This run uses the ASAP7 PDK with modified .lib files. The gates' delay, capacitance and power values were changed, so the results differ from those of the original ASAP7. The other PDK files (.lef, .gds, wire RC) are unchanged.

`src/rtl/pipeline_ctrl_if.sv`:
```
// Hazard/sequencing bundle between the microRISC pipeline and pipeline_ctrl.
// master = controller side (drives stalls/flushes), slave = pipeline side.
interface pipeline_ctrl_if;
   logic [2:0]  id_rs;
   logic [2:0]  id_rt;
   logic        id_uses_rs;
   logic        id_uses_rt;
   logic        ex_mem_read;
   logic        ex_reg_write;
   logic [2:0]  ex_rd;
   logic        ex_redirect;
   logic        mem_req;
   logic        mem_ready;
   logic        pc_stall;
   logic        if_id_stall;
   logic        id_ex_stall;
   logic        ex_mem_stall;
   logic        if_id_flush;
   logic        id_ex_flush;
   logic        mem_wb_flush;
   logic        mem_timeout;
   logic [15:0] stall_cnt;
   logic [15:0] flush_cnt;
   logic [15:0] load_use_cnt;

   modport master (
      input  id_rs, id_rt, id_uses_rs, id_uses_rt, ex_mem_read, ex_reg_write,
             ex_rd, ex_redirect, mem_req, mem_ready,
      output pc_stall, if_id_stall, id_ex_stall, ex_mem_stall,
             if_id_flush, id_ex_flush, mem_wb_flush, mem_timeout,
             stall_cnt, flush_cnt, load_use_cnt
   );

   modport slave (
      output id_rs, id_rt, id_uses_rs, id_uses_rt, ex_mem_read, ex_reg_write,
             ex_rd, ex_redirect, mem_req, mem_ready,
      input  pc_stall, if_id_stall, id_ex_stall, ex_mem_stall,
             if_id_flush, id_ex_flush, mem_wb_flush, mem_timeout,
             stall_cnt, flush_cnt, load_use_cnt
   );
endinterface

```
`src/rtl/pipeline_ctrl.sv`:
```
// Stall/flush controller for the 5-stage microRISC pipeline.
// Define PIPE_CTRL_PERF_EN to build the stall/flush/load-use performance counters.
module pipeline_ctrl #(
   parameter int LOAD_BUBBLES = 1,
   parameter int MEM_TIMEOUT  = 15
) (
   input logic            clk,
   input logic            rst,
   pipeline_ctrl_if.master pif
);

   typedef enum logic {RUN, LOAD_WAIT} state_t;

   localparam logic       BCNT_LAST = 1'(LOAD_BUBBLES - 2);
   localparam logic [7:0] WCNT_HIT  = 8'(MEM_TIMEOUT - 1);

   state_t     state_q, state_d;
   logic       bcnt_q, bcnt_d;
   logic [7:0] wcnt_q, wcnt_d;
   logic       mem_timeout_q, mem_timeout_d;
   logic       mem_stall;
   logic       load_use;

   assign mem_stall = pif.mem_req & ~pif.mem_ready;
   assign load_use  = pif.ex_mem_read & pif.ex_reg_write & (pif.ex_rd != 3'd0) &
                      ((pif.id_uses_rs & (pif.id_rs == pif.ex_rd)) |
                       (pif.id_uses_rt & (pif.id_rt == pif.ex_rd)));

   always_comb begin
      state_d          = state_q;
      bcnt_d           = bcnt_q;
      pif.pc_stall     = 1'b0;
      pif.if_id_stall  = 1'b0;
      pif.id_ex_stall  = 1'b0;
      pif.ex_mem_stall = 1'b0;
      pif.if_id_flush  = 1'b0;
      pif.id_ex_flush  = 1'b0;
      pif.mem_wb_flush = 1'b0;
      if (rst) begin
         pif.if_id_flush  = 1'b1;
         pif.id_ex_flush  = 1'b1;
         pif.mem_wb_flush = 1'b1;
      end else if (mem_stall) begin
         // Freeze everything; state and bubble count resume untouched afterwards.
         pif.pc_stall     = 1'b1;
         pif.if_id_stall  = 1'b1;
         pif.id_ex_stall  = 1'b1;
         pif.ex_mem_stall = 1'b1;
         pif.mem_wb_flush = 1'b1;
      end else if (pif.ex_redirect) begin
         pif.if_id_flush = 1'b1;
         pif.id_ex_flush = 1'b1;
         state_d         = RUN;
         bcnt_d          = 1'b0;
      end else if (state_q == LOAD_WAIT) begin
         pif.pc_stall    = 1'b1;
         pif.if_id_stall = 1'b1;
         pif.id_ex_flush = 1'b1;
         bcnt_d          = bcnt_q + 1'b1;
         if (bcnt_q == BCNT_LAST) begin
            state_d = RUN;
         end
      end else if (load_use) begin
         pif.pc_stall    = 1'b1;
         pif.if_id_stall = 1'b1;
         pif.id_ex_flush = 1'b1;
         if (LOAD_BUBBLES == 2) begin
            state_d = LOAD_WAIT;
            bcnt_d  = 1'b0;
         end
      end
   end

   always_comb begin
      wcnt_d        = '0;
      mem_timeout_d = mem_timeout_q;
      if (mem_stall) begin
         wcnt_d = (wcnt_q == 8'hFF) ? wcnt_q : wcnt_q + 8'd1;
         if (wcnt_q == WCNT_HIT) begin
            mem_timeout_d = 1'b1;
         end
      end
   end

   always_ff @(posedge clk or posedge rst) begin
      if (rst) begin
         state_q       <= RUN;
         bcnt_q        <= 1'b0;
         wcnt_q        <= '0;
         mem_timeout_q <= 1'b0;
      end else begin
         state_q       <= state_d;
         bcnt_q        <= bcnt_d;
         wcnt_q        <= wcnt_d;
         mem_timeout_q <= mem_timeout_d;
      end
   end

   assign pif.mem_timeout = mem_timeout_q;

`ifdef PIPE_CTRL_PERF_EN
   logic [15:0] stall_cnt_q, stall_cnt_d;
   logic [15:0] flush_cnt_q, flush_cnt_d;
   logic [15:0] load_use_cnt_q, load_use_cnt_d;
   logic        lu_evt;
   logic        flush_evt;

   // A load-use hazard is counted only where it is first taken in RUN, not per bubble.
   assign lu_evt    = (state_q == RUN) & ~mem_stall & ~pif.ex_redirect & load_use;
   assign flush_evt = ~mem_stall & pif.ex_redirect;

   always_comb begin
      stall_cnt_d    = stall_cnt_q;
      flush_cnt_d    = flush_cnt_q;
      load_use_cnt_d = load_use_cnt_q;
      if (pif.pc_stall && stall_cnt_q != 16'hFFFF) begin
         stall_cnt_d = stall_cnt_q + 16'd1;
      end
      if (flush_evt && flush_cnt_q != 16'hFFFF) begin
         flush_cnt_d = flush_cnt_q + 16'd1;
      end
      if (lu_evt && load_use_cnt_q != 16'hFFFF) begin
         load_use_cnt_d = load_use_cnt_q + 16'd1;
      end
   end

   always_ff @(posedge clk or posedge rst) begin
      if (rst) begin
         stall_cnt_q    <= '0;
         flush_cnt_q    <= '0;
         load_use_cnt_q <= '0;
      end else begin
         stall_cnt_q    <= stall_cnt_d;
         flush_cnt_q    <= flush_cnt_d;
         load_use_cnt_q <= load_use_cnt_d;
      end
   end

   assign pif.stall_cnt    = stall_cnt_q;
   assign pif.flush_cnt    = flush_cnt_q;
   assign pif.load_use_cnt = load_use_cnt_q;
`else
   assign pif.stall_cnt    = '0;
   assign pif.flush_cnt    = '0;
   assign pif.load_use_cnt = '0;
`endif

endmodule

```
`src/flat_wrapper.sv`:
```
// flat-port wrapper written by rule: the top's interface ports become plain ports
module pipeline_ctrl_flat 
#(
   parameter int LOAD_BUBBLES = 1,
   parameter int MEM_TIMEOUT  = 15
)
  (clk, rst, pif_id_rs, pif_id_rt, pif_id_uses_rs, pif_id_uses_rt, pif_ex_mem_read, pif_ex_reg_write, pif_ex_rd, pif_ex_redirect, pif_mem_req, pif_mem_ready, pif_pc_stall, pif_if_id_stall, pif_id_ex_stall, pif_ex_mem_stall, pif_if_id_flush, pif_id_ex_flush, pif_mem_wb_flush, pif_mem_timeout, pif_stall_cnt, pif_flush_cnt, pif_load_use_cnt);
  pipeline_ctrl_if pif_i ();
  input logic clk;
  input logic rst;
  input wire logic [$bits(pif_i.id_rs)-1:0] pif_id_rs;
  input wire logic [$bits(pif_i.id_rt)-1:0] pif_id_rt;
  input wire logic [$bits(pif_i.id_uses_rs)-1:0] pif_id_uses_rs;
  input wire logic [$bits(pif_i.id_uses_rt)-1:0] pif_id_uses_rt;
  input wire logic [$bits(pif_i.ex_mem_read)-1:0] pif_ex_mem_read;
  input wire logic [$bits(pif_i.ex_reg_write)-1:0] pif_ex_reg_write;
  input wire logic [$bits(pif_i.ex_rd)-1:0] pif_ex_rd;
  input wire logic [$bits(pif_i.ex_redirect)-1:0] pif_ex_redirect;
  input wire logic [$bits(pif_i.mem_req)-1:0] pif_mem_req;
  input wire logic [$bits(pif_i.mem_ready)-1:0] pif_mem_ready;
  output wire logic [$bits(pif_i.pc_stall)-1:0] pif_pc_stall;
  output wire logic [$bits(pif_i.if_id_stall)-1:0] pif_if_id_stall;
  output wire logic [$bits(pif_i.id_ex_stall)-1:0] pif_id_ex_stall;
  output wire logic [$bits(pif_i.ex_mem_stall)-1:0] pif_ex_mem_stall;
  output wire logic [$bits(pif_i.if_id_flush)-1:0] pif_if_id_flush;
  output wire logic [$bits(pif_i.id_ex_flush)-1:0] pif_id_ex_flush;
  output wire logic [$bits(pif_i.mem_wb_flush)-1:0] pif_mem_wb_flush;
  output wire logic [$bits(pif_i.mem_timeout)-1:0] pif_mem_timeout;
  output wire logic [$bits(pif_i.stall_cnt)-1:0] pif_stall_cnt;
  output wire logic [$bits(pif_i.flush_cnt)-1:0] pif_flush_cnt;
  output wire logic [$bits(pif_i.load_use_cnt)-1:0] pif_load_use_cnt;
  assign pif_i.id_rs = pif_id_rs;
  assign pif_i.id_rt = pif_id_rt;
  assign pif_i.id_uses_rs = pif_id_uses_rs;
  assign pif_i.id_uses_rt = pif_id_uses_rt;
  assign pif_i.ex_mem_read = pif_ex_mem_read;
  assign pif_i.ex_reg_write = pif_ex_reg_write;
  assign pif_i.ex_rd = pif_ex_rd;
  assign pif_i.ex_redirect = pif_ex_redirect;
  assign pif_i.mem_req = pif_mem_req;
  assign pif_i.mem_ready = pif_mem_ready;
  assign pif_pc_stall = pif_i.pc_stall;
  assign pif_if_id_stall = pif_i.if_id_stall;
  assign pif_id_ex_stall = pif_i.id_ex_stall;
  assign pif_ex_mem_stall = pif_i.ex_mem_stall;
  assign pif_if_id_flush = pif_i.if_id_flush;
  assign pif_id_ex_flush = pif_i.id_ex_flush;
  assign pif_mem_wb_flush = pif_i.mem_wb_flush;
  assign pif_mem_timeout = pif_i.mem_timeout;
  assign pif_stall_cnt = pif_i.stall_cnt;
  assign pif_flush_cnt = pif_i.flush_cnt;
  assign pif_load_use_cnt = pif_i.load_use_cnt;
  pipeline_ctrl #(.LOAD_BUBBLES(LOAD_BUBBLES), .MEM_TIMEOUT(MEM_TIMEOUT)) u_core (.clk(clk), .rst(rst), .pif(pif_i));
endmodule
```
`config.mk`:
```
export PLATFORM = asap7
export DESIGN_NAME = pipeline_ctrl_flat
export DESIGN_NICKNAME = d
export VERILOG_FILES = /design/src/rtl/pipeline_ctrl_if.sv /design/src/rtl/pipeline_ctrl.sv /design/src/flat_wrapper.sv
export SDC_FILE = /design/constraint.sdc
export NUM_CORES = 1
export LEC_CHECK = 0
export ABC_AREA = 1
export BUFFER_PORTS_ARGS = -buffer_cell BUFx4_ASAP7_75t_R
export CAP_MARGIN = 15
export CELL_PAD_IN_SITES_DETAIL_PLACEMENT = 1
export CELL_PAD_IN_SITES_GLOBAL_PLACEMENT = 1
export CORE_MARGIN = 1
export CORE_UTILIZATION = 31
export CORNER = TC
export CTS_BUF_LIST = BUFx16f_ASAP7_75t_R
export DETAILED_ROUTE_END_ITERATION = 10
export HOLD_SLACK_MARGIN = 8.0
export PLACE_DENSITY = 0.78
export SLEW_MARGIN = 20
export SYNTH_ARGS = -nofsm -noshare
export SYNTH_HDL_FRONTEND = slang
export SYNTH_SLANG_ARGS = --single-unit
export TC_NLDM_LIB_FILES = /design/modified/asap7sc7p5t_AO_RVT_TT_nldm_211120.lib /design/modified/asap7sc7p5t_INVBUF_RVT_TT_nldm_220122.lib /design/modified/asap7sc7p5t_OA_RVT_TT_nldm_211120.lib /design/modified/asap7sc7p5t_SIMPLE_RVT_TT_nldm_211120.lib /design/modified/asap7sc7p5t_SEQ_RVT_TT_nldm_220123.lib
```
`constraint.sdc`:
```
# times in ps, capacitances in fF
create_clock -name clk -period 330 [get_ports clk]
set_input_delay 66 -clock clk [delete_from_list [all_inputs] [get_ports clk]]
set_output_delay 66 -clock clk [all_outputs]
set_load 5 [all_outputs]
```
`asap7_excerpts/config.mk`:
```
# Excerpt of asap7/config.mk
# The design's config.mk overrides what is set with ?=.
export DONT_USE_CELLS          = *x1p*_ASAP7* *xp*_ASAP7*
export DONT_USE_CELLS          += SDF* ICG*
export PLACE_DENSITY ?= 0.60
export MIN_ROUTING_LAYER       ?= M2
export MIN_CLK_ROUTING_LAYER   ?= M4
export MAX_ROUTING_LAYER       ?= M7
```
`asap7_excerpts/tech.lef`:
```
# Excerpt of asap7/lef/asap7_tech_1x_201209.lef
LAYER M2
  TYPE ROUTING ;
  DIRECTION HORIZONTAL ;
  WIDTH 0.018 ;
  PITCH 0.045 0.036 ;
END M2
LAYER M3
  TYPE ROUTING ;
  DIRECTION VERTICAL ;
  PITCH 0.036 ;
  WIDTH 0.018 ;
END M3
LAYER M4
  TYPE ROUTING ;
  DIRECTION HORIZONTAL ;
  PITCH 0.048 ;
  WIDTH 0.024 ;
END M4
LAYER M5
  TYPE ROUTING ;
  DIRECTION VERTICAL ;
  PITCH 0.048 ;
  WIDTH 0.024 ;
END M5
LAYER M6
  TYPE ROUTING ;
  DIRECTION HORIZONTAL ;
  PITCH 0.064 ;
  WIDTH 0.032 ;
END M6
LAYER M7
  TYPE ROUTING ;
  DIRECTION VERTICAL ;
  PITCH 0.064 ;
  WIDTH 0.032 ;
  TYPE ROUTING ;
  DIRECTION VERTICAL ;
END M7
# Excerpt of asap7/lef/asap7sc7p5t_28_R_1x_220121a.lef
SITE asap7sc7p5t
  CLASS CORE ;
  SIZE 0.054 BY 0.270 ;
END asap7sc7p5t
```
`asap7_excerpts/setRC.tcl`:
```
# Excerpt of asap7/setRC.tcl
# Resistance in kohm and capacitance in fF, per um of wire. Final timing uses extracted values instead.
set_layer_rc -layer M2 -resistance 4.62311E-02 -capacitance 1.84542E-01
set_layer_rc -layer M3 -resistance 3.63251E-02 -capacitance 1.53955E-01
set_layer_rc -layer M4 -resistance 2.03083E-02 -capacitance 1.89434E-01
set_layer_rc -layer M5 -resistance 1.93005E-02 -capacitance 1.71593E-01
set_layer_rc -layer M6 -resistance 1.18619E-02 -capacitance 1.76146E-01
set_layer_rc -layer M7 -resistance 1.25311E-02 -capacitance 1.47030E-01
set_wire_rc -signal -resistance 3.23151E-02 -capacitance 1.73323E-01
set_wire_rc -clock -resistance 5.13971E-02 -capacitance 1.44549E-01
```
`asap7_excerpts/modified/cells.lib`:
```
/* Modified .lib (not the original ASAP7 values) */
/* Excerpt of the modified library that the flow read. It holds, for a selection of cell families,
   the type with the most total area after synthesis of run 1. It also covers part of the worst
   setup path after layout of run 1. Delay tables are given for some arcs of that path, cut to the
   rows and columns near its slews and loads. Of an arc's conditions, only those that set its delay
   on the path are kept. The other tables are samples, cut to their first index points. All files
   have the units and conditions of the first. Other cells, attributes and tables are omitted. */
/* /design/modified/asap7sc7p5t_AO_RVT_TT_nldm_211120.lib (modified) */
library (asap7sc7p5t_AO_RVT_TT_nldm_211120) {
  delay_model : table_lookup;
  capacitive_load_unit (1,ff);
  leakage_power_unit : "1pW";
  time_unit : "1ps";
  voltage_unit : "1V";
  nom_voltage : 0.7;
  lu_table_template (delay_template_7x7_x1) {
    variable_1 : input_net_transition;
    variable_2 : total_output_net_capacitance;
  }
  power_lut_template (power_template_7x7_x1) {
    variable_1 : input_transition_time;
    variable_2 : total_output_net_capacitance;
  }
  cell (AOI21x1_ASAP7_75t_R) {
    area : 0.11664;
    leakage_power () {
      value : 102.837;
    }
    pin (Y) {
      direction : output;
      function : "(!A1 * !B) + (!A2 * !B)";
      internal_power () {
        related_pin : "B";
        when : "(!A1 * !A2)";
        rise_power (power_template_7x7_x1) {
          index_1 ("5, 10");
          index_2 ("0.36, 0.72");
          values ( \
            "0.129365, 0.131378", \
            "0.126435, 0.128939" \
          );
        }
      }
    }
    pin (A1) {
      direction : input;
      capacitance : 1.35727;
    }
    pin (A2) {
      direction : input;
      capacitance : 1.17521;
    }
    pin (B) {
      direction : input;
      capacitance : 1.38393;
    }
  }
  cell (AOI22x1_ASAP7_75t_R) {
    area : 0.1458;
    pin (Y) {
      direction : output;
      function : "(!A1 * !B1) + (!A1 * !B2) + (!A2 * !B1) + (!A2 * !B2)";
      timing () {
        related_pin : "B2";
        timing_sense : negative_unate;
        timing_type : combinational;
        when : "(!A1 * A2 * B1)";
        cell_rise (delay_template_7x7_x1) {
          index_1 ("10, 20, 40");
          index_2 ("0.72, 1.44, 2.88");
          values ( \
            "12.5933, 15.3415, 20.7163", \
            "14.9244, 17.7456, 23.1538", \
            "18.3699, 21.7097, 27.8732" \
          );
        }
      }
    }
    pin (A1) {
      direction : input;
      capacitance : 1.30693;
    }
    pin (A2) {
      direction : input;
      capacitance : 1.47067;
    }
    pin (B1) {
      direction : input;
      capacitance : 1.1925;
    }
    pin (B2) {
      direction : input;
      capacitance : 1.36805;
    }
  }
}
/* /design/modified/asap7sc7p5t_INVBUF_RVT_TT_nldm_220122.lib (modified) */
library (asap7sc7p5t_INVBUF_RVT_TT_nldm_211120) {
  lu_table_template (delay_template_7x7_x1) {
    variable_1 : input_net_transition;
    variable_2 : total_output_net_capacitance;
  }
  power_lut_template (power_template_7x7_x1) {
    variable_1 : input_transition_time;
    variable_2 : total_output_net_capacitance;
  }
  cell (BUFx2_ASAP7_75t_R) {
    area : 0.0729;
    leakage_power () {
      value : 77.7628;
    }
    pin (Y) {
      direction : output;
      function : "A";
      internal_power () {
        related_pin : "A";
        rise_power (power_template_7x7_x1) {
          index_1 ("5, 10");
          index_2 ("1.44, 2.88");
          values ( \
            "0.116441, 0.12201", \
            "0.113999, 0.119105" \
          );
        }
      }
    }
    pin (A) {
      direction : input;
      capacitance : 0.528936;
    }
  }
  cell (BUFx4_ASAP7_75t_R) {
    area : 0.10206;
    pin (Y) {
      direction : output;
      function : "A";
      timing () {
        related_pin : "A";
        timing_sense : positive_unate;
        timing_type : combinational;
        cell_fall (delay_template_7x7_x1) {
          index_1 ("5, 10");
          index_2 ("2.88, 5.76");
          values ( \
            "38.3021, 43.6258", \
            "40.7254, 46.0182" \
          );
        }
      }
    }
    pin (A) {
      direction : input;
      capacitance : 0.533363;
    }
  }
  cell (INVx1_ASAP7_75t_R) {
    area : 0.04374;
    leakage_power () {
      value : 32.23;
    }
    pin (Y) {
      direction : output;
      function : "!A";
    }
    pin (A) {
      direction : input;
      capacitance : 0.557935;
    }
  }
  cell (INVx2_ASAP7_75t_R) {
    area : 0.05832;
    pin (Y) {
      direction : output;
      function : "!A";
      timing () {
        related_pin : "A";
        timing_sense : negative_unate;
        timing_type : combinational;
        cell_fall (delay_template_7x7_x1) {
          index_1 ("20, 40");
          index_2 ("1.44, 2.88");
          values ( \
            "9.78699, 13.2369", \
            "12.8518, 17.6202" \
          );
        }
      }
    }
    pin (A) {
      direction : input;
      capacitance : 1.07353;
    }
  }
}
/* /design/modified/asap7sc7p5t_OA_RVT_TT_nldm_211120.lib (modified) */
library (asap7sc7p5t_OA_RVT_TT_nldm_211120) {
  lu_table_template (delay_template_7x7_x1) {
    variable_1 : input_net_transition;
    variable_2 : total_output_net_capacitance;
  }
  cell (OAI21x1_ASAP7_75t_R) {
    area : 0.11664;
    leakage_power () {
      value : 61.6374;
    }
    pin (Y) {
      direction : output;
      function : "(!A1 * !A2) + (!B)";
      timing () {
        related_pin : "A1";
        timing_sense : negative_unate;
        timing_type : combinational;
        cell_rise (delay_template_7x7_x1) {
          index_1 ("5, 10");
          index_2 ("0.72, 1.44, 2.88");
          values ( \
            "15.8073, 20.1675, 28.8209", \
            "18.1284, 22.5323, 31.2403" \
          );
        }
      }
    }
    pin (A1) {
      direction : input;
      capacitance : 1.20139;
    }
    pin (A2) {
      direction : input;
      capacitance : 1.0287;
    }
    pin (B) {
      direction : input;
      capacitance : 1.35075;
    }
  }
}
/* /design/modified/asap7sc7p5t_SIMPLE_RVT_TT_nldm_211120.lib (modified) */
library (asap7sc7p5t_SIMPLE_RVT_TT_nldm_211120) {
  lu_table_template (delay_template_7x7_x1) {
    variable_1 : input_net_transition;
    variable_2 : total_output_net_capacitance;
  }
  cell (AND4x2_ASAP7_75t_R) {
    area : 0.11664;
    leakage_power () {
      value : 110.285;
    }
    pin (Y) {
      direction : output;
      function : "(A * B * C * D)";
      timing () {
        related_pin : "A";
        timing_sense : positive_unate;
        timing_type : combinational;
        cell_rise (delay_template_7x7_x1) {
          index_1 ("5, 10");
          index_2 ("1.44, 2.88");
          values ( \
            "43.2709, 49.4727", \
            "44.5973, 50.8791" \
          );
        }
      }
    }
    pin (A) {
      direction : input;
      capacitance : 0.588161;
    }
    pin (B) {
      direction : input;
      capacitance : 0.545643;
    }
    pin (C) {
      direction : input;
      capacitance : 0.543196;
    }
    pin (D) {
      direction : input;
      capacitance : 0.560158;
    }
  }
  cell (NAND2x2_ASAP7_75t_R) {
    area : 0.1458;
    leakage_power () {
      value : 69.339;
    }
    pin (Y) {
      direction : output;
      function : "(!A) + (!B)";
      timing () {
        related_pin : "A";
        timing_sense : negative_unate;
        timing_type : combinational;
        cell_rise (delay_template_7x7_x1) {
          index_1 ("5, 10, 20");
          index_2 ("1.44, 2.88, 5.76");
          values ( \
            "14.3281, 18.5483, 26.4927", \
            "16.6821, 20.8447, 29.0371", \
            "21.7481, 25.9791, 34.1049" \
          );
        }
      }
    }
    pin (A) {
      direction : input;
      capacitance : 1.96049;
    }
    pin (B) {
      direction : input;
      capacitance : 2.08031;
    }
  }
  cell (NOR2x1_ASAP7_75t_R) {
    area : 0.08748;
    leakage_power () {
      value : 35.287;
    }
    pin (Y) {
      direction : output;
      function : "(!A * !B)";
    }
    pin (A) {
      direction : input;
      capacitance : 0.831129;
    }
    pin (B) {
      direction : input;
      capacitance : 0.844259;
    }
  }
  cell (NOR2x2_ASAP7_75t_R) {
    area : 0.1458;
    pin (Y) {
      direction : output;
      function : "(!A * !B)";
      timing () {
        related_pin : "B";
        timing_sense : negative_unate;
        timing_type : combinational;
        cell_fall (delay_template_7x7_x1) {
          index_1 ("10, 20");
          index_2 ("1.44, 2.88, 5.76");
          values ( \
            "11.8346, 15.0022, 21.2855", \
            "15.2269, 19.2791, 25.8214" \
          );
        }
      }
    }
    pin (A) {
      direction : input;
      capacitance : 1.60256;
    }
    pin (B) {
      direction : input;
      capacitance : 1.70219;
    }
  }
  cell (OR3x1_ASAP7_75t_R) {
    area : 0.08748;
    leakage_power () {
      value : 66.187;
    }
    pin (Y) {
      direction : output;
      function : "(A) + (B) + (C)";
      timing () {
        related_pin : "A";
        timing_sense : positive_unate;
        timing_type : combinational;
        cell_rise (delay_template_7x7_x1) {
          index_1 ("5, 10");
          index_2 ("0.72, 1.44, 2.88");
          values ( \
            "13.4377, 16.5286, 22.4025", \
            "15.1302, 18.2152, 24.0984" \
          );
        }
      }
    }
    pin (A) {
      direction : input;
      capacitance : 0.721641;
    }
    pin (B) {
      direction : input;
      capacitance : 0.674736;
    }
    pin (C) {
      direction : input;
      capacitance : 0.675085;
    }
  }
  cell (TIEHIx1_ASAP7_75t_R) {
    area : 0.04374;
    leakage_power () {
      value : 0.68393;
    }
    pin (H) {
      direction : output;
      function : "1";
    }
  }
  cell (XOR2x2_ASAP7_75t_R) {
    area : 0.16038;
    leakage_power () {
      value : 179.471;
    }
    pin (Y) {
      direction : output;
      function : "(A * !B) + (!A * B)";
      timing () {
        related_pin : "A";
        timing_sense : negative_unate;
        timing_type : combinational;
        when : "B";
        cell_rise (delay_template_7x7_x1) {
          index_1 ("5, 10, 20");
          index_2 ("1.44, 2.88");
          values ( \
            "39.243, 43.8933", \
            "41.2337, 45.8757", \
            "45.206, 49.7984" \
          );
        }
      }
    }
    pin (A) {
      direction : input;
      capacitance : 1.14184;
    }
    pin (B) {
      direction : input;
      capacitance : 1.20532;
    }
  }
}
/* /design/modified/asap7sc7p5t_SEQ_RVT_TT_nldm_220123.lib (modified) */
library (asap7sc7p5t_SEQ_RVT_TT_nldm_220123) {
  lu_table_template (delay_template_7x7) {
    variable_1 : input_net_transition;
    variable_2 : total_output_net_capacitance;
  }
  power_lut_template (passive_power_template_7x1) {
    variable_1 : input_transition_time;
  }
  cell (DFFASRHQNx1_ASAP7_75t_R) {
    area : 0.37908;
    leakage_power () {
      value : 164.476;
    }
    pin (QN) {
      direction : output;
      function : "IQN";
      timing () {
        related_pin : "CLK";
        timing_sense : non_unate;
        timing_type : rising_edge;
        cell_rise (delay_template_7x7) {
          index_1 ("5, 10, 20");
          index_2 ("0.72, 1.44");
          values ( \
            "47.696, 52.5195", \
            "49.3, 54.1219", \
            "52.4205, 57.2585" \
          );
        }
      }
    }
    pin (CLK) {
      direction : input;
      capacitance : 0.513818;
      internal_power () {
        when : "(!D * !RESETN * !SETN * !QN)";
        rise_power (passive_power_template_7x1) {
          index_1 ("5, 10");
          values ( \
            "0.18958, 0.187517" \
          );
        }
      }
    }
    pin (D) {
      direction : input;
      capacitance : 0.623464;
    }
    pin (RESETN) {
      direction : input;
      capacitance : 0.821167;
    }
    pin (SETN) {
      direction : input;
      capacitance : 1.19819;
    }
    ff (IQN,IQNN) {
      clear : "!SETN";
      clocked_on : "CLK";
      next_state : "!D";
      preset : "!RESETN";
    }
  }
}
```
(results with the modified .lib)
# Word level (Yosys, flattened, before mapping)
# Index checks and enable logic that the tools add are counted.
# word_totals
ff_bits	11
inputBits	18
output_inout_bits	56
elab_cells	47
# classes
add_sub_neg	2
eq_ne	5
n_mux	21
n_bitwise	10
n_reduce_logical	5
# op_table
cell	n
1-bit two-way mux	19
8-bit two-way mux	2
8-bit by 1-bit adder with 8-bit output (second input constant)	1
8-bit by 4-bit == test with 1-bit output (second input constant)	1
8-bit == test (second input constant)	1
1-bit AND	6
3-bit == test	2
2-bit AND reduction	2
1-bit inverter	3
3-bit AND reduction	1
3-bit nonzero test	1
2-bit != test (second input constant)	1
2-bit nonzero test	1
1-bit adder (second input constant)	1
1-bit bitwise OR	1

# Depth between registers and ports, before layout
# Gate-level depths: netlist of run 1.
# logic_depth
depth_word	9
mapped_depth	8
mapped_depth_nobuf	7

# Least setup slack after synthesis of run 1
# No wires, ideal clock.
# synth_timing
kind	input -> output
startpoint	input pif_mem_req
endpoint	output pif_pc_stall
arrival_time_ps	293.2
t_required_ps	264.0
slack_ps	-29.2
cell_stages	7
n_path_buf	1
path_cell_list	INVx1 > NOR2x1 > INVx3 > NOR2x1 > INVx1 > AOI21x1 > BUFx2
# synth_via
elab_chain_len	3
# synth_lines
item	line_no	source
start, declared	flat_wrapper.sv:19	input wire logic [$bits(pif_i.mem_req)-1:0] pif_mem_req;
1-bit AND	pipeline_ctrl.sv:24	assign mem_stall = pif.mem_req & ~pif.mem_ready;
1-bit two-way mux (2 in series)	n/a	
end, declared	flat_wrapper.sv:21	output wire logic [$bits(pif_i.pc_stall)-1:0] pif_pc_stall;
# Every way passes these cells.

# Worst setup path in the final report of run 1
# layout_timing
startpoint	input pif_id_rs[2]
endpoint	output pif_pc_stall
# layout_via
elab_chain_len	9
# layout_lines
item	line_no	source
start, declared	flat_wrapper.sv:11	input wire logic [$bits(pif_i.id_rs)-1:0] pif_id_rs;
3-bit == test	pipeline_ctrl.sv:26	((pif.id_uses_rs & (pif.id_rs == pif.ex_rd)) |
1-bit AND	pipeline_ctrl.sv:26	
1-bit bitwise OR	pipeline_ctrl.sv:26	
1-bit AND	pipeline_ctrl.sv:25	assign load_use = pif.ex_mem_read & pif.ex_reg_write & (pif.ex_rd != 3'd0) &
1-bit two-way mux	pipeline_ctrl.sv:63	end else if (load_use) begin
1-bit two-way mux	pipeline_ctrl.sv:55	end else if (state_q == LOAD_WAIT) begin
1-bit two-way mux	pipeline_ctrl.sv:50	end else if (pif.ex_redirect) begin
1-bit two-way mux	pipeline_ctrl.sv:43	end else if (mem_stall) begin
1-bit two-way mux	pipeline_ctrl.sv:39	if (rst) begin
# Every way passes these cells.

# The excerpt's cells in the synthesized netlist of run 1
# synth_cells_by_type
cell	n	total_area_um2
DFFASRHQNx1	11	4.170
BUFx2	50	3.645
AOI21x1	11	1.283
NOR2x1	12	1.050
XOR2x2	5	0.802
INVx1	16	0.700
OR3x1	5	0.437
NAND2x2	2	0.292
AOI22x1	1	0.146
AND4x2	1	0.117
INVx2	2	0.117
OAI21x1	1	0.117
TIEHIx1	1	0.044
other types (13)	20	2.216
total	138	15.134

# Cell delays on the worst setup path of the routed design of run 1
# Extracted parasitics: loads include the wires, and delays are computed at the effective capacitance, not at the whole load.
# layout_path_start
kind	input -> output
input_arrival_ps	66.0
# layout_path_arcs
cell	arc	edges	input_wire_delay_ps	input_slew_ps	fanout	load_fF	cell_delay_ps
BUFx4	A -> Y	fall -> fall	0.1	0.2	1	1.23	32.9
XOR2x2	A -> Y	fall -> rise	0.1	15.1	1	1.81	44.4
NOR2x2	B -> Y	rise -> fall	0.2	17.4	1	1.56	14.6
AOI22x1	B2 -> Y	fall -> rise	0.2	16.2	1	1.37	16.5
INVx2	A -> Y	rise -> fall	0.2	22.4	1	1.50	10.2
AOI21x1	A2 -> Y	fall -> rise	0.2	10.8	2	2.67	18.2
AOI21x1	A2 -> Y	rise -> fall	0.3	32.4	2	2.70	18.4
BUFx6f	A -> Y	fall -> fall	0.2	23.6	1	5.38	35.1
# layout_capture
arrival_time_ps	258.4
t_required_ps	264.0
slack_ps	5.6

(results with the modified .lib)
==> results of run 1 <==
-- power by group --
group          total [mW]  switching [mW]  internal [mW]
clock network      0.0621          0.0199         0.0422
registers          0.0166        0.000699         0.0159
logic              0.0400          0.0321        0.00794
total               0.119          0.0527         0.0660
-- registers in the layout, summed over array words and instances, names as in the netlist --
register                count
u_core.bcnt_q               1
u_core.wcnt_q               8
u_core.pif.mem_timeout      1
u_core.state_q              1
-- cells by family after synthesis --
kind of cell,after synthesis,share of synthesized area
buffers and inverters,72,0.323
AND/OR/NAND/NOR,25,0.163
AO/OA/AOI/OAI,20,0.148
flip-flops,11,0.276
XOR/XNOR,8,0.0848
other,2,0.00578
-- final timing paths --
check | startpoint | end | slack, ps | depth (start not counted)
worst max-delay path | pif_id_rs[2] | pif_pc_stall | 6 | 8
worst max register to register | u_core.wcnt_q[0]$_DFFE_PP0P_ | u_core.wcnt_q[4]$_DFFE_PP0P_ | 69 | 5
min in group asynchronous | rst | u_core.wcnt_q[4]$_DFFE_PP0P_ | 66 | 2
worst min register to register | u_core.wcnt_q[7]$_DFFE_PP0P_ | u_core.wcnt_q[7]$_DFFE_PP0P_ | 61 | 1
worst min-delay path | u_core.wcnt_q[7]$_DFFE_PP0P_ | u_core.wcnt_q[7]$_DFFE_PP0P_ | 61 | 1
max in group asynchronous | rst | u_core.wcnt_q[7]$_DFFE_PP0P_ | 240 | 2
-- cells in the mapped netlist --
library cell   n
XNOR2x2        3
INVx1         16
BUFx2         50
INVx2          2
AOI22x1        1
TIEHIx1        1
OAI21x1        1
AND4x1         1
INVx6          1
OR4x1          1
XOR2x2         5
INVx3          1
AOI21x1       11
AND4x2         1
NOR2x1        12
AND5x1         1
AOI211x1       1
DFFASRHQNx1   11
INVx4          1
AO21x1         6
TIELOx1        1
BUFx6f         1
OR3x1          5
NAND2x2        2
NOR3x1         1
AND3x1         1
-- metrics by stage --
stage	setup slack, ps	area [um2]
2_1_floorplan	0.220	17.7
3_3_place_gp	-8.89	18.1
3_5_place_dp	-12.7	18.1
4_1_cts	0.690	19.3
5_1_grt	0.0642	19.4
6_report	5.60	19.4
-- metal layers --
| layer | wire length, um | track usage | up-vias | part of all wire |
|---|---|---|---|---|
| M1 | - | - | 392 | - |
| M2 | 97 | 0.0837 | 477 | 0.33 |
| M3 | 108 | 0.0738 | 86 | 0.37 |
| M4 | 57 | 0.0477 | 34 | 0.19 |
| M5 | 31 | 0.0352 | 0 | 0.11 |
| M6 | 0 | 0 | 0 | 0 |
| M7 | 0 | 0 | - | 0 |
-- layout make-up --
cell class / instances / area (um2) / area share
Clock buffer: 3 / 0.962 / 0.0497
Clock inverter: 1 / 0.0437 / 0.00226
Inverter: 21 / 1.14 / 0.0587
Multi-Input combinational cell: 53 / 6.17 / 0.319
Sequential cell: 11 / 4.17 / 0.215
Tap cell: 50 / 1.46 / 0.0753
Tie cell: 59 / 2.58 / 0.133
Timing Repair Buffer: 27 / 2.84 / 0.147
-- what timing repair did --
item / 4_1_cts / 5_1_grt
setup endpoints to repair: 3 / 2
pin swaps: 4 / 2
gates cloned: 0 / 0
resized for setup: 10 / 1
endpoints found under the hold margin: 0 / 0
-- critical path, delay by kind of cell --
kind            cells  cell delay, ps
xor+xnor            1              44
buf+inv             3              78
simple gates        1              15
compound gates      3              53
==> impl_metrics.json, run 1 <==
{
  "peakVddDrop_v": 0.00148,
  "wl_um": 295,
  "power_leakage_nw": 8.57,
  "grt_overflow": 0,
  "most-common-layout-cells": "TIELOx1, BUFx4, INVx1",
  "slew_headroom": 0.680,
  "critPathMaxFanout": 2,
  "path_class": "in2out",
  "track_usage": 0.0476,
  "layout.nets": 194,
  "grt_max_degree": 12,
  "coreArea_um2": 46.7,
  "numCtsBuffers": 3,
  "period_share": 0.983,
  "synth.area.top_cells": "DFFASRHQNx1, BUFx2, AOI21x1, NOR2x1, XOR2x2",
  "initialDrtViolationCount": 12,
  "dp_cells": 221,
  "arrival_ps": 258,
  "path_clk_slew_ps": 12,
  "cts_sinks": 11,
  "fillers": 348,
  "ys_types": 26,
  "n_antenna_cell": 0,
  "root_buffer": "BUFx16f",
  "yosys.area.top_type": "DFFASRHQNx1",
  "drtPass1Iterations": 2,
  "htreeDepth": 1,
  "dpl.hpwl_um": 263,
  "num_vias": 989,
  "worstPathRequired_ps": 264,
  "hp-class": "reg2reg",
  "cts_setup_buffers": 0,
  "synth_cells": 138,
  "stdcell_count": 225,
  "clk_path_buf_depth": 2,
  "grt_pass1_vias": 1063,
  "syn_area_per_cell_um2": 0.110,
  "wl_per_cell_um": 1.31,
  "path_cells": "BUFx4, XOR2x2, NOR2x2, AOI22x1, INVx2, AOI21x1, AOI21x1, BUFx6f",
  "grt_pass1_wl_um": 475,
  "die_height_um": 8.99,
  "cp-end-kind": "output pin",
  "syn_to_final_growth_pct": 27.9,
  "final-max-slew-violation-count": 0,
  "dieArea_um2": 80.8,
  "setup_viol": 0,
  "period_needed_ps": 324,
  "slowest_stage": "XOR2x2",
  "synth_warnings": 1,
  "clk_latency_ps": 52,
  "drtAntennaViolNets": 0,
  "layout_commonest_cell": "TIELOx1",
  "post-route-util": 0.415,
  "vias_per_cell": 4.40,
  "ys_ff_latch": 11,
  "drcViolationCount": 0,
  "io_buffers": 25,
  "initial_core_util": 0.324,
  "setup_tns_ps": 0,
  "rsz0062_at_grt": "no",
  "fmax_mhz": 3080,
  "synth.cell_area_um2": 15.1,
  "maxCapViolations": 0,
  "tightest_slew_ps": 103,
  "drive_gt1_frac": 0.297,
  "timing.hold.ws_ps": 60.9,
  "power_mw": 0.119,
  "power.density_mw_per_mm2": 6130,
  "gp_congestion": 0.510,
  "path_common_cell": "AOI21x1",
  "yosysTopAreaCellShare": 0.276,
  "ctsHoldBuffers": 0,
  "slowest_delay_ps": 44,
  "start_kind": "primary input",
  "skew_ps": 1.48,
  "ios": 74,
  "cts_tree": "done",
  "status": "finished clean",
  "ys_seq_area_frac": 0.276,
  "hold_viol_final": 0,
  "die_x_um": 8.99,
  "num_rows": 25
}
Power figures use the tool's default switching activity.
==> run 2, diff against run 1 <==
--- a/config.mk
+++ b/config.mk
@@ -11,12 +11,13 @@
 export CELL_PAD_IN_SITES_DETAIL_PLACEMENT = 1
 export CELL_PAD_IN_SITES_GLOBAL_PLACEMENT = 1
 export CORE_MARGIN = 1
-export CORE_UTILIZATION = 31
+export CORE_UTILIZATION = 32
 export CORNER = TC
-export CTS_BUF_LIST = BUFx16f_ASAP7_75t_R
+export CTS_BUF_LIST = BUFx4_ASAP7_75t_R
+export CTS_CLUSTER_DIAMETER = 40
 export DETAILED_ROUTE_END_ITERATION = 10
 export HOLD_SLACK_MARGIN = 8.0
-export PLACE_DENSITY = 0.78
+export PLACE_DENSITY = 0.8
 export SLEW_MARGIN = 20
 export SYNTH_ARGS = -nofsm -noshare
 export SYNTH_HDL_FRONTEND = slang
(results with the modified .lib)
==> impl_metrics.json, run 2 (same netlist as run 1, synthesis figures left out) <==
{
  "io_buffers": 25,
  "die_x_um": 8.88,
  "dieArea_um2": 78.8,
  "drtAntennaViolNets": 0,
  "drtPass1Iterations": 2,
  "track_usage": 0.0439,
  "setup_viol": 0,
  "crit_path_start": "pif_ex_rd[1]",
  "largest_register_ffs": 8,
  "wl_um": 284,
  "ctsHoldBuffers": 0,
  "slew_headroom": 0.673,
  "power_leakage_nw": 7.97,
  "dr_wl_m3_um": 115,
  "gp_congestion": 0.524,
  "grt_max_degree": 12,
  "highest_layer": "M5",
  "cts_sinks": 11,
  "layout.nets": 194,
  "hp-class": "in2async",
  "clk_latency_ps": 72,
  "cts_tree": "done",
  "numCtsBuffers": 3,
  "most-common-layout-cells": "TIELOx1, BUFx4, INVx1",
  "period_needed_ps": 322,
  "cp_num_buf_inv": 4,
  "critPathMaxFanout": 4,
  "die_height_um": 8.88,
  "coreArea_um2": 45.9,
  "hold_viol_final": 0,
  "syn_to_final_growth_pct": 24.2,
  "layout_commonest_cell": "TIELOx1",
  "power.density_mw_per_mm2": 4500,
  "dp_cells": 221,
  "fillers": 340,
  "stdcell_count": 225,
  "rsz0062_at_grt": "no",
  "initial_core_util": 0.330,
  "path_cells": "BUFx4, INVx2, NOR2x1, NOR3x1, AOI22x1, INVx2, AOI21x1, AOI21x1, BUFx6f",
  "vias_per_cell": 4.52,
  "num_rows": 25,
  "ios": 74,
  "reg2reg_from": "u_core.wcnt_q[0]$_DFFE_PP0P_",
  "timing.hold.ws_ps": 42.4,
  "path_class": "in2out",
  "grt_pass1_vias": 1055,
  "largest-register": "u_core.wcnt_q",
  "post-route-util": 0.409,
  "htreeDepth": 1,
  "period_share": 0.976,
  "slowest_stage": "BUFx6f",
  "maxCapViolations": 0,
  "n_antenna_cell": 0,
  "area.sequential_um2": 4.17,
  "m2_length_um": 87,
  "root_buffer": "BUFx4",
  "dpl.hpwl_um": 260,
  "start_kind": "primary input",
  "multi_input_area_um2": 6.17,
  "cp-end-kind": "output pin",
  "skew_ps": 3.13,
  "worstPathRequired_ps": 264,
  "wl_per_cell_um": 1.26,
  "fmax_mhz": 3110,
  "drive_gt1_frac": 0.303,
  "slowest_delay_ps": 35,
  "cpLargestDelayFamily": "buffers and inverters",
  "arrival_ps": 256,
  "grt_pass1_wl_um": 440,
  "grt_overflow": 0,
  "tightest_slew_ps": 105,
  "path_clk_slew_ps": 25,
  "wl_m4_um": 51,
  "drcViolationCount": 0,
  "initialDrtViolationCount": 20,
  "status": "finished clean",
  "peakVddDrop_v": 0.00117,
  "cts_setup_buffers": 0,
  "num_vias": 1016,
  "final-max-slew-violation-count": 0,
  "clk_path_buf_depth": 2
}
[run 2: cell types whose count changed in the layout (fill, tap and decap cells not counted), sizes merged]
cell / previous run / this run
INV: 22 / 21
BUF: 30 / 31
[run 2: timing repair]
action,in CTS,in global routing
endpoints found under the setup margin,3,3
pin swaps,0,6
endpoints found under the hold margin,0,0
gates resized for setup,1,12
[run 2: layout make-up]
class	count	area share
multi-input cells	53	0.328
inverters	21	0.0605
clock buffers	4	0.0217
tie cells	59	0.137
repair buffers	27	0.153
well taps	50	0.0776
flip-flops and latches	11	0.222
[run 2: metrics by stage]
stage	cell area, um2	setup WS, ps	TNS (ps)	power (mW)
after floorplan	17.7	0.220	0	0.0546
after global placement	18.1	-8.21	-20.6	0.0554
after detailed placement	18.1	-8.26	-21.1	0.0555
after CTS	18.5	-8.86	-17.7	0.0838
after global routing	18.8	0.317	0	0.0883
final	18.8	8.08	0	0.0846
[run 2: final timing paths]
kind,endpoint,slack [ps],cells after the start
min,u_core.wcnt_q[4]$_DFFE_PP0P_,42,2
max reg2reg,u_core.wcnt_q[3]$_DFFE_PP0P_,66,5
min in group clk,u_core.bcnt_q$_DFFE_PP0P_,47,3
max in group asynchronous,u_core.wcnt_q[1]$_DFFE_PP0P_,260,2
min reg2reg,u_core.wcnt_q[7]$_DFFE_PP0P_,61,1
max,pif_pc_stall,8,9
[run 2: layer usage]
metal  vias to the layer above  track usage
M2                         502       0.0743
M7                           -            0
M5                           0       0.0316
M1                         392            -
M4                          36       0.0386
M3                          86       0.0755
M6                           0            0
[run 2: where the power goes]
part	total (mW)	switching, mW	internal, mW
Combinational	0.0399	0.0319	0.00796
Sequential	0.0164	0.000684	0.0157
Clock	0.0283	0.0139	0.0144
Total	0.0846	0.0465	0.0381
==> run 3, diff against run 2 <==
--- a/config.mk
+++ b/config.mk
@@ -16,6 +16,7 @@
 export CTS_BUF_LIST = BUFx4_ASAP7_75t_R
 export CTS_CLUSTER_DIAMETER = 40
 export DETAILED_ROUTE_END_ITERATION = 10
+export GPL_TIMING_DRIVEN = 0
 export HOLD_SLACK_MARGIN = 8.0
 export PLACE_DENSITY = 0.8
 export SLEW_MARGIN = 20
(results with the modified .lib)
==> impl_metrics.json, run 3 (same netlist as run 1, synthesis figures left out) <==
{
  "design_area_um2": 22.6,
  "io_buffers": 25,
  "largest_register_ffs": 8,
  "slowest_stage": "BUFx4",
  "drcViolationCount": 0,
  "num_vias": 1179,
  "dieArea_um2": 78.8,
  "hold_viol_final": 0,
  "n_antenna_cell": 0,
  "cp_num_buf_inv": 5,
  "grt_pass1_wl_um": 510,
  "peakVddDrop_v": 0.000820,
  "tightest_slew_ps": 101,
  "largest-register": "u_core.wcnt_q",
  "timing.hold.ws_ps": 42.1,
  "initial_core_util": 0.330,
  "path_common_cell": "BUFx4",
  "maxCapViolations": 0,
  "clk_latency_ps": 72,
  "vias_per_cell": 4.29,
  "clk_path_buf_depth": 2,
  "path_cells": "BUFx4, INVx1, NOR2x1, INVx3, NOR2x2, BUFx2, BUFx4",
  "gp_congestion": 0.528,
  "power.density_mw_per_mm2": 4070,
  "drive_gt1_frac": 0.462,
  "period_share": 0.975,
  "die_height_um": 8.88,
  "cts_tree": "done",
  "critPathMaxFanout": 4,
  "wl_um": 304,
  "power_leakage_nw": 11.9,
  "numCtsBuffers": 3,
  "path_clk_slew_ps": 24,
  "die_x_um": 8.88,
  "drtPass1Iterations": 2,
  "cts_sinks": 11,
  "grt_pass1_vias": 1258,
  "cpLargestDelayFamily": "buffers and inverters",
  "most-common-layout-cells": "BUFx2, TIELOx1, BUFx4",
  "num_rows": 25,
  "slew_headroom": 0.686,
  "post-route-util": 0.491,
  "layout.nets": 244,
  "layout_commonest_cell": "BUFx2",
  "grt_max_degree": 12,
  "dpl.hpwl_um": 279,
  "rsz0062_at_grt": "no",
  "crit_path_start": "pif_mem_req",
  "worstPathRequired_ps": 264,
  "skew_ps": 3.52,
  "arrival_ps": 256,
  "ios": 74,
  "initialDrtViolationCount": 33,
  "status": "finished clean",
  "slowest_delay_ps": 45,
  "root_buffer": "BUFx4",
  "period_needed_ps": 322,
  "wl_per_cell_um": 1.11,
  "syn_to_final_growth_pct": 49.0,
  "coreArea_um2": 45.9,
  "track_usage": 0.0506,
  "reg2reg_from": "u_core.wcnt_q[0]$_DFFE_PP0P_",
  "htreeDepth": 1,
  "grt_overflow": 0,
  "power_mw": 0.0919,
  "cp-end-kind": "output pin",
  "postPlaceCellArea_um2": 21.7,
  "final-max-slew-violation-count": 0,
  "setup_viol": 0,
  "setup_tns_ps": 0,
  "start_kind": "primary input",
  "fmax_mhz": 3110,
  "path_class": "in2out",
  "drtAntennaViolNets": 0,
  "hp-class": "in2async"
}
[run 3: changes by cell type in the layout (fill, tap and decap cells not counted)]
cell	delta
BUFx2	+49
BUFx4	-1
BUFx4f	+1
BUFx6f	+1
INVx1	-1
INVx3	+1
[run 3: routing by layer]
| layer | GRT usage | up-vias | wire length [um] |
|---|---|---|---|
| M1 | - | 492 | - |
| M2 | 0.0833 | 553 | 100 |
| M3 | 0.0910 | 94 | 122 |
| M4 | 0.0449 | 40 | 53 |
| M5 | 0.0332 | 0 | 28 |
| M6 | 0 | 0 | 0 |
| M7 | 0 | - | 0 |
[run 3: what timing repair did]
item | CTS | global route
resized for setup | 15 | 1
hold buffers | 0 | 0
endpoints found under the hold margin | 0 | 0
pin swaps | 8 | 0
setup buffers | 2 | 0
setup endpoints to repair | 4 | 1
[run 3: per-stage QoR]
step                      std cells  setup slack (ps)
after global routing            275              3.73
final                           275              8.23
after global placement          270             -42.7
after CTS                       275              1.54
after floorplan                 195             0.220
after detailed placement        270             -43.2
[run 3: area by class of cell]
| class | count | area, um2 |
|---|---|---|
| inverter | 21 | 1.17 |
| fill | 377 | 23.4 |
| multi-input combinational | 53 | 6.17 |
| sequential | 11 | 4.17 |
| tap | 50 | 1.46 |
| clock buffer | 4 | 0.408 |
| buffer | 50 | 3.72 |
| timing repair buffer | 27 | 2.89 |
| tie | 59 | 2.58 |
[run 3: worst paths after layout]
kind                                                      to  slack (ps)  cells after the start
worst max-delay path                         pif_id_ex_stall           8                      7
worst min-delay path            u_core.wcnt_q[6]$_DFFE_PP0P_          42                      2
worst max register to register  u_core.wcnt_q[3]$_DFFE_PP0P_          71                      6
worst min register to register  u_core.wcnt_q[7]$_DFFE_PP0P_          59                      1
max in group asynchronous          u_core.bcnt_q$_DFFE_PP0P_         262                      2
min in group clk                   u_core.bcnt_q$_DFFE_PP0P_          47                      3
[run 3: power breakdown]
group	switching, mW	internal (mW)
Combinational	0.0341	0.0134
Clock	0.0135	0.0144
Sequential	0.000681	0.0157
Total	0.0483	0.0435
